### src/rtl/operand_feeder.sv
// Operand-pair FIFO feeding a combinational logic unit; the pair is visible the cycle after push, the result is captured on pop and shown one cycle later.
// in_ready depends only on registered occupancy, so a full buffer refuses a push even during a pop. FEEDER_PARITY_EN adds res_parity.
module operand_feeder #(
  parameter int WIDTH = 4,
  parameter int DEPTH = 4
) (
  input  logic                       clk,
  input  logic                       rst,
  input  logic                       in_valid,
  output logic                       in_ready,
  input  logic [WIDTH-1:0]           in_a,
  input  logic [WIDTH-1:0]           in_b,
  output logic [WIDTH-1:0]           a,
  output logic [WIDTH-1:0]           b,
  output logic                       out_valid,
  input  logic                       out_ready,
  input  logic [WIDTH-1:0]           result,
  output logic                       res_valid,
  output logic [WIDTH-1:0]           res_data,
`ifdef FEEDER_PARITY_EN
  output logic                       res_parity,
`endif
  output logic [$clog2(DEPTH):0]     count
);

  localparam int PW = $clog2(DEPTH);

  logic [WIDTH-1:0] mem_a [DEPTH];
  logic [WIDTH-1:0] mem_b [DEPTH];
  logic [PW-1:0]    wp;
  logic [PW-1:0]    rp;
  logic             push;
  logic             pop;

  // DEPTH is a power of two and count never exceeds it, so the MSB alone flags full.
  assign in_ready  = ~count[PW];
  assign out_valid = (count != '0);
  assign push      = in_valid & in_ready;
  assign pop       = out_valid & out_ready;

  assign a = out_valid ? mem_a[rp] : '0;
  assign b = out_valid ? mem_b[rp] : '0;

  always_ff @(posedge clk) begin
    if (push) begin
      mem_a[wp] <= in_a;
      mem_b[wp] <= in_b;
    end
  end

  always_ff @(posedge clk or posedge rst) begin
    if (rst) begin
      wp        <= '0;
      rp        <= '0;
      count     <= '0;
      res_valid <= 1'b0;
      res_data  <= '0;
    end else begin
      if (push) wp <= wp + 1'b1;
      if (pop)  rp <= rp + 1'b1;
      case ({push, pop})
        2'b10:   count <= count + 1'b1;
        2'b01:   count <= count - 1'b1;
        default: count <= count;
      endcase
      res_valid <= pop;
      if (pop) res_data <= result;
    end
  end

`ifdef FEEDER_PARITY_EN
  always_ff @(posedge clk or posedge rst) begin
    if (rst)      res_parity <= 1'b0;
    else if (pop) res_parity <= ^result;
  end
`endif

endmodule

### config.mk
export PLATFORM = asap7
export DESIGN_NAME = operand_feeder
export DESIGN_NICKNAME = d
export VERILOG_FILES = /design/src/rtl/operand_feeder.sv
export SDC_FILE = /design/constraint.sdc
export NUM_CORES = 1
export LEC_CHECK = 0
export BUFFER_PORTS_ARGS = -buffer_cell BUFx2_ASAP7_75t_R
export CORE_ASPECT_RATIO = 0.7
export CORE_MARGIN = 1
export CORE_UTILIZATION = 45
export CORNER = BC
export CTS_CLUSTER_SIZE = 30
export DETAILED_ROUTE_END_ITERATION = 10
export PLACE_DENSITY = 0.68
export SKIP_LAST_GASP = 1
export SYNTH_ARGS = -nofsm -noshare
export SYNTH_HDL_FRONTEND = slang
export SYNTH_SLANG_ARGS = --single-unit
export TNS_END_PERCENT = 5
### constraint.sdc
# times in ps, capacitances in fF
create_clock -name clk -period 390 [get_ports clk]
set_input_delay 39 -clock clk [delete_from_list [all_inputs] [get_ports clk]]
set_output_delay 39 -clock clk [all_outputs]
set_load 2 [all_outputs]
==> flow_summary.ini, run 1 <==
[run_status]
status = completed

[setup_path]
cp_max_fo = 21
cp_cell_sequence = BUFx3 > NAND2x1 > OA211x2 > OA21x2 > BUFx2
critPathLaunchType = flip-flop
cp.depth = 5
path_class = flip-flop to output port
ff2ff_path_depth = 4
critical-path-max-stage-delay_ps = 80
arrival_ps = 232
worstPathRequired_ps = 351
crit_family = flip-flops
end_kind = output port
cp_num_buf_inv = 2
cp_slowest_cell = DFFASRHQNx1

[synthesis]
synth_simple_gate_area_share_pct = 19.5
ys_warn_count = 1
synthAdderAreaFrac_pct = 0
synth_top_area_share_pct = 30.4
synthXorXnorAreaFrac_pct = 2.61
syn_area_um2 = 30.7
synth_comb_area_leader = compound AO/OA/AOI/OAI gates
seq_area_frac_synth_pct = 45.2
ys_top_cells_by_area = DFFHQNx1, DFFASRHQNx1, AO21x1, NAND2x1, OA21x2
syn_avg_cell_area_um2 = 0.135
synth-compound-area-share_pct = 22.0
synth_seq_cells = 44
ys_types = 24
synth.largest_area_cell = DFFHQNx1
synth_cells = 228

[floorplanning]
die_x_um = 11.9
core_um2 = 66.3
rows = 25
initial_core_util_pct = 46.3
pin_count = 34
dieArea_um2 = 106
die_h_um = 8.91

[place]
gp_congestion = 0.511
port-buffer-count = 33
place_hpwl_um = 355

[global_routing]
overflow = 0
grt_usage_pct = 6.21
grt_pass1_wl_um = 825
grt_pass1_vias = 1810
grt_max_degree = 22

[clock_network]
clk_latency_ps = 40
cts_buffer_depth = 2
cts_setup_buffers = 0
cts_tree = built
cts.sinks = 44
cts_resized = 0
cts-buffers-inserted = 5
clkTransAtPathRegs_ps = 29
hold_buffers = 0
h-tree-depth = 2
cts_root_buf = BUFx2

[timing]
fin_crit_ps = 271
rsz0062_at_grt = no
setup_tns_ps = 0
fin_hold_ws_ps = 10.0
hold_viol_final = 0
relSlewSlack_pct = 62.2
finClkSkew_ps = 3.32
finalSetupViolCount = 0
max_freq_mhz = 3680
period_share_pct = 69.6
tightest_slew_ps = 121
slew_viol_final = 0

[worst_hold_path]
hold_class = input pin to flip-flop
worstHoldPathCells = 2

[final_layout]
multi_input_area_um2 = 13.5
n_fill_cell = 372
final_common_cell = BUFx2
regArea_um2 = 13.9
n_antenna_cell = 0
nets = 281
syn_to_final_growth_pct = 11.4
layout_common_cells = BUFx2, INVx1, DFFHQNx1, AO21x1, NAND2x1
layout-drive-gt1-share_pct = 34.6

[power]
vdd_drop_max_mv = 5.96
p_leak_nw = 18.6
power_per_cell_area_mw_per_mm2 = 28800

[detailed_routing]
num_vias = 2004
drtPass1Iterations = 2
drt-total-wl_um = 502
drc = 0
drt_iter0_drc = 25
final_antenna_net_count = 0
wl_per_cell_um = 1.59
routed_via_density = 6.34

[job]
maxCapViolations = 0
final cells by class:
| type | count | share of cell area, % |
|---|---|---|
| clock inverter | 1 | 0.128 |
| tie | 12 | 1.53 |
| inverter | 31 | 3.96 |
| clock buffer | 7 | 2.69 |
| timing repair buffer | 34 | 7.29 |
| sequential | 44 | 40.6 |
| multi-input combinational | 137 | 39.6 |
| tap | 50 | 4.26 |
synth_stat cells:
cell type,instances
NOR2x1,24
BUFx2,4
TIEHIx1,1
BUFx3,2
AO21x1,30
NAND3x1,1
OR2x2,1
XNOR2x2,4
OA21x2,21
OR3x1,3
DFFHQNx1,32
AND4x2,3
DFFASRHQNx1,12
INVx1,31
NAND2x2,3
AND5x1,1
BUFx12f,1
BUFx6f,8
AND4x1,1
AND2x2,1
AND3x1,1
XOR2x2,1
NAND2x1,25
OA211x2,17
state kept, by name, indices dropped and copies added (netlist names):
name       count
wp             2
res_valid      1
mem_b         16
count          3
res_data       4
rp             2
mem_a         16
metal layers:
layer	global-route usage [%]	routed length, um
M2	15.5	225
M3	10.5	219
M4	2.46	39
M5	2.12	17
M6	0	0
M7	0	0
worst register-to-register path: stages, from the launching register on:
cell	delay, ps
DFFASRHQNx1	69
NAND3x1	60
NAND2x2	27
OR2x2	25
XNOR2x2	20
report_power, final:
group | internal, W | switching, W
combinational | 0.000271 | 0.000198
clock | 0.0000582 | 0.0000553
sequential | 0.000318 | 0.0000841
total | 0.000647 | 0.000337
cell families after synthesis:
| kind of cell | after synthesis |
|---|---|
| XOR/XNOR | 5 |
| AND/OR/NAND/NOR | 64 |
| flip-flops | 44 |
| AO/OA/AOI/OAI | 68 |
| other | 1 |
| buffers and inverters | 46 |
metrics by stage:
step	utilization (%)	total power (W)	setup slack, ps	cell area [um^2]	cells
global placement	50.1	0.000877	169	33.2	308
finish	51.6	0.000985	119	34.2	316
CTS	51.6	0.000990	119	34.2	316
global route	51.6	0.00102	109	34.2	316
detailed placement	50.1	0.000880	167	33.2	308
floorplan	-	0.000816	216	31.2	239
path summary, 6_finish.rpt:
kind,from,end,slack (ps)
max,rp[0],a[1],119
min,result[1],res_data[1],10
max reg2reg,count[2],rp[1],178
min reg2reg,mem_b[3][0],mem_b[3][0],46
max in group asynchronous,rst,wp[0],363
min in group asynchronous,rst,count[2],10
Power figures use the tool's default switching activity.
==> inputs of run 2 (changes only) <==
--- a/config.mk
+++ b/config.mk
@@ -12,7 +12,7 @@
 export CORNER = BC
 export CTS_CLUSTER_SIZE = 30
 export DETAILED_ROUTE_END_ITERATION = 10
-export PLACE_DENSITY = 0.68
+export PLACE_DENSITY = 0.7
 export SKIP_LAST_GASP = 1
 export SYNTH_ARGS = -nofsm -noshare
 export SYNTH_HDL_FRONTEND = slang
==> constraint.sdc (replaced) <==
# times in ps, capacitances in fF
create_clock -name clk -period 230 [get_ports clk]
set_input_delay 23 -clock clk [delete_from_list [all_inputs] [get_ports clk]]
set_output_delay 23 -clock clk [all_outputs]
set_load 2 [all_outputs]
==> run 2 against run 1 <==
Effect of this change:
- via count increased by 1.0%
- die area unchanged
- clock skew increased by 0.97 ps
- count of clock-buffer cells in the layout unchanged
- non-clock buffer count increased by 17
- largest power group unchanged
- highest routed layer unchanged
==> flow_summary.ini, run 2 (synthesis gave the netlist of run 1 again) <==
[run_status]
status = completed

[global_routing]
grt_pass1_wl_um = 816
grt_pass1_vias = 1831
overflow = 0
grt_usage_pct = 6.14
grt_max_degree = 35

[setup_path]
cp_slowest_cell = DFFASRHQNx1
critical-path-max-stage-delay_ps = 43
end_kind = output port
path_class = flip-flop to output port
r2r-start = count[2]
r2r_slack_ps = 54
critPathLaunchType = flip-flop
ff2ff_path_depth = 6
worstPathRequired_ps = 207
reg2reg_to = mem_a[3][3]
arrival_ps = 198
crit_path_start = rp[0]
cp_max_fo = 34
critPathCapture = b[1]
cp_cell_sequence = BUFx3 > NAND2x1 > OA211x2 > OA21x2 > BUFx2

[timing]
hold_viol_final = 0
fin_hold_ws_ps = 4.88
slew_viol_final = 0
finClkSkew_ps = 4.30
fin_crit_ps = 221
max_freq_mhz = 4520
period_share_pct = 96.2
relSlewSlack_pct = 76.9
rsz0062_at_grt = no
fin_ws_ps = 8.63
tightest_slew_ps = 73.9
finalSetupViolCount = 0

[detailed_routing]
drt_iter0_drc = 41
num_vias = 2024
drc = 0
wl_per_cell_um = 1.49
final_antenna_net_count = 0
drtPass1Iterations = 4
drt-total-wl_um = 496
routed_via_density = 6.08

[clock_network]
cts.sinks = 44
clk_latency_ps = 40
clkTransAtPathRegs_ps = 30
cts_root_buf = BUFx2
cts_tree = built
h-tree-depth = 2
cts-buffers-inserted = 5
cts_buffer_depth = 2

[worst_hold_path]
hold_class = input pin to async pin

[floorplanning]
dieArea_um2 = 106
die_h_um = 8.91
rows = 25
die_x_um = 11.9
initial_core_util_pct = 46.3
pin_count = 34
core_um2 = 66.3

[power]
finalPower_w = 0.00165
p_leak_nw = 19.4
vdd_drop_max_mv = 10.2
power_per_cell_area_mw_per_mm2 = 46800

[final_layout]
layout_common_cells = BUFx2, DFFHQNx1, INVx1, AO21x1, NAND2x1
syn_to_final_growth_pct = 15.2
top_regs = mem_a x16, mem_b x16, res_data x4
layout-drive-gt1-share_pct = 39.2
n_antenna_cell = 0
nets = 298
final_common_cell = BUFx2

[place]
place_hpwl_um = 344
port-buffer-count = 33
pre_cts_ws_ps = 47.6
gp_congestion = 0.521

[job]
maxCapViolations = 0
[run 2: cell types whose count changed in the layout (fill, tap and decap cells not counted)]
cell	before	now
BUFx2	38	52
BUFx3	1	5
BUFx24	1	0
BUFx4f	1	0
BUFx8	0	1
INVx1	32	31
INVx4	0	1
NAND3x1	1	0
NAND3x2	0	1
[run 2: where the power goes]
group	leakage [nW]	internal [W]	total, W	switching (W)
sequential	6.28	0.000540	0.000657	0.000117
combinational	12.6	0.000476	0.000847	0.000371
clock	0.478	0.0000575	0.000150	0.0000927
[run 2: cell type report]
type                    instances  area (um^2)
well taps                      50         1.46
fillers                       367         31.0
inverters                      31         1.36
tie cells                      12        0.525
repair buffers                 51         3.79
clock buffers                   7        0.612
multi-input cells             137         13.7
clock inverters                 1       0.0875
flip-flops and latches         44         13.9
[run 2: how the worst min path moves through the flow]
stage,cells past startpoint,startpoint,to
after floorplan,1,rst,count[0]
after global placement,2,result[2],res_data[2]
after detailed placement,2,result[2],res_data[2]
after CTS,3,result[2],res_data[2]
after global routing,3,result[2],res_data[2]
final,3,rst,count[0]
[run 2: critical path, delay by kind of cell, from the launching register on]
kind	cells	cell delay, ps
AO/OA/AOI/OAI	2	44
AND/OR/NAND/NOR	1	9
flip-flops	1	43
buffers and inverters	2	55
[run 2: metal layers]
metal  global-route usage [%]  routed length [um]  vias to the layer above
M7                          0                   0                        -
M6                          0                   0                        0
M5                       2.41                  25                        0
M4                       2.11                  37                       31
M3                       10.6                 208                      103
M2                       15.1                 225                     1058
M1                          -                   -                      832
[run 2: through the flow]
step	TNS, ps	instance area [um^2]	utilization [%]	instances
6_report	0	35.4	53.3	333
3_5_place_dp	0	33.5	50.5	311
4_1_cts	-1.74	35.2	53.1	333
3_3_place_gp	0	33.5	50.5	311
2_1_floorplan	0	31.2	-	239
5_1_grt	0	35.4	53.3	333
[run 2: repair_timing]
action,4_1_cts,5_1_grt
hold buffers,13,0
endpoints found under the setup margin,8,2
resized for setup,0,1
setup buffers,1,0
hold endpoints to repair,48,0
==> inputs of run 3 (changes only) <==
==> constraint.sdc (replaced) <==
# times in ps, capacitances in fF
create_clock -name clk -period 230 [get_ports clk]
set_input_delay 57.5 -clock clk [delete_from_list [all_inputs] [get_ports clk]]
set_output_delay 57.5 -clock clk [all_outputs]
set_load 2 [all_outputs]
==> run 3 against run 2 <==
Effect of this change:
- the run now ends with negative setup slack unresolved
- clock power up 28%
- sequential cell count unchanged
- clock skew shrank 0.52 ps
- first-iteration DRC count down 49%
- sequential share of layout area is 0.56 points higher
- critical endpoint unchanged
- non-clock buffer count fell by 12
- setup slack lost 18 ps
==> flow_summary.ini, run 3 (synthesis gave the netlist of run 1 again) <==
[floorplanning]
rows = 25
die_x_um = 11.9
core_um2 = 66.3
dieArea_um2 = 106
initial_core_util_pct = 46.3
pin_count = 34
die_h_um = 8.91

[timing]
fin_hold_ws_ps = 28.9
slew_viol_final = 0
fin_ws_ps = -9.44
finalSetupViolCount = 8
max_freq_mhz = 4180
tightest_slew_ps = 75.9
period_share_pct = 104
relSlewSlack_pct = 76.3
finClkSkew_ps = 3.78
setup_tns_ps = -62.7
fin_crit_ps = 239
hold_viol_final = 0
rsz0062_at_grt = yes

[global_routing]
grt_usage_pct = 6.17
grt_pass1_wl_um = 815
overflow = 0
grt_max_degree = 19
grt_pass1_vias = 1864

[power]
p_leak_nw = 19.3
power_per_cell_area_mw_per_mm2 = 48800
vdd_drop_max_mv = 10.9
finalPower_w = 0.00170

[detailed_routing]
wl_per_cell_um = 1.56
wl_m3_um = 234
m2Wirelength_um = 204
drc = 0
route.m4.wl_um = 40
drtPass1Iterations = 4
drt-total-wl_um = 500
num_vias = 1984
final_antenna_net_count = 0
routed_via_density = 6.18
drt_iter0_drc = 21

[clock_network]
cts_buffer_depth = 2
h-tree-depth = 2
hold_buffers = 0
cts.sinks = 44
cts_tree = built
clk_latency_ps = 40
cts_root_buf = BUFx2
clkTransAtPathRegs_ps = 29
cts-buffers-inserted = 5

[final_layout]
top_regs = mem_a x16, mem_b x16, res_data x4
final_common_cell = BUFx2
nets = 286
n_antenna_cell = 0
layout_common_cells = BUFx2, DFFHQNx1, INVx1, AO21x1, NAND2x1
syn_to_final_growth_pct = 13.6
layout-drive-gt1-share_pct = 36.5
fin_util_pct = 52.6

[job]
maxCapViolations = 0

[setup_path]
arrival_ps = 182
path_class = flip-flop to output port
cp_max_fo = 18
end_kind = output port
worstPathRequired_ps = 173
critPathLaunchType = flip-flop

[worst_hold_path]
hold_class = input pin to flip-flop

[run_status]
violations = negative setup slack
status = finished, violations left

[place]
port-buffer-count = 33
place_hpwl_um = 352
gp_congestion = 0.505
## run 3: cell count changes in the layout (fill, tap and decap cells not counted)
cell    before  now
BUFx6f       0    2
INVx4        1    0
BUFx3        5    4
BUFx8        1    0
BUFx12       0    2
BUFx2       52   38
BUFx4f       0    1
## run 3: repair_timing
item	CTS	global route
gates resized for setup	6	1
setup buffers	0	0
setup endpoints to repair	8	9
## run 3: layout make-up
cell class | count | area, um^2
Tap cell | 50 | 1.46
Clock buffer | 8 | 0.948
Multi-Input combinational cell | 137 | 13.7
Sequential cell | 44 | 13.9
Timing Repair Buffer | 39 | 3.05
Inverter | 31 | 1.36
Tie cell | 12 | 0.525
Fill cell | 362 | 31.5
## run 3: path summary, 6_finish.rpt
| path | endpoint | cells past startpoint | slack (ps) | startpoint |
|---|---|---|---|---|
| worst max-delay path | b[1] | 5 | -9 | rp[0] |
| worst min-delay path | res_data[2] | 2 | 29 | result[2] |
| worst max register to register | rp[1] | 5 | 40 | count[1] |
| worst min register to register | mem_b[3][0] | 2 | 46 | mem_b[3][0] |
| max in group asynchronous | wp[0] | 2 | 184 | rst |
| min in group asynchronous | count[2] | 2 | 29 | rst |
## run 3: critical path, stage by stage (launching register included)
cell and delay (ps):
DFFASRHQNx1 52, BUFx6f 23, NAND2x1 7, OA211x2 26
OA21x2 17, BUFx2 15
## run 3: where the power goes
group | leakage (nW) | internal, W | switching, W
combinational | 12.2 | 0.000481 | 0.000368
sequential | 6.28 | 0.000540 | 0.000120
clock | 0.761 | 0.0000988 | 0.0000927
total | 19.3 | 0.00112 | 0.000581
## run 3: layer usage
metal	global-route usage [%]	part of all wire (%)	up-vias
M7	0	0	-
M6	0	0	0
M5	2.00	4.2	0
M4	2.23	8.0	34
M3	11.6	47	101
M2	14.3	41	1041
M1	-	-	808
## run 3: stage by stage
stage                     setup WS [ps]  instance area [um^2]  std cells
after floorplan                    37.3                  31.2        239
after global placement             37.8                  33.7        313
after detailed placement           34.8                  33.7        313
after CTS                         -10.5                  34.7        321
after global routing              -16.1                  34.9        321
final                             -9.44                  34.9        321
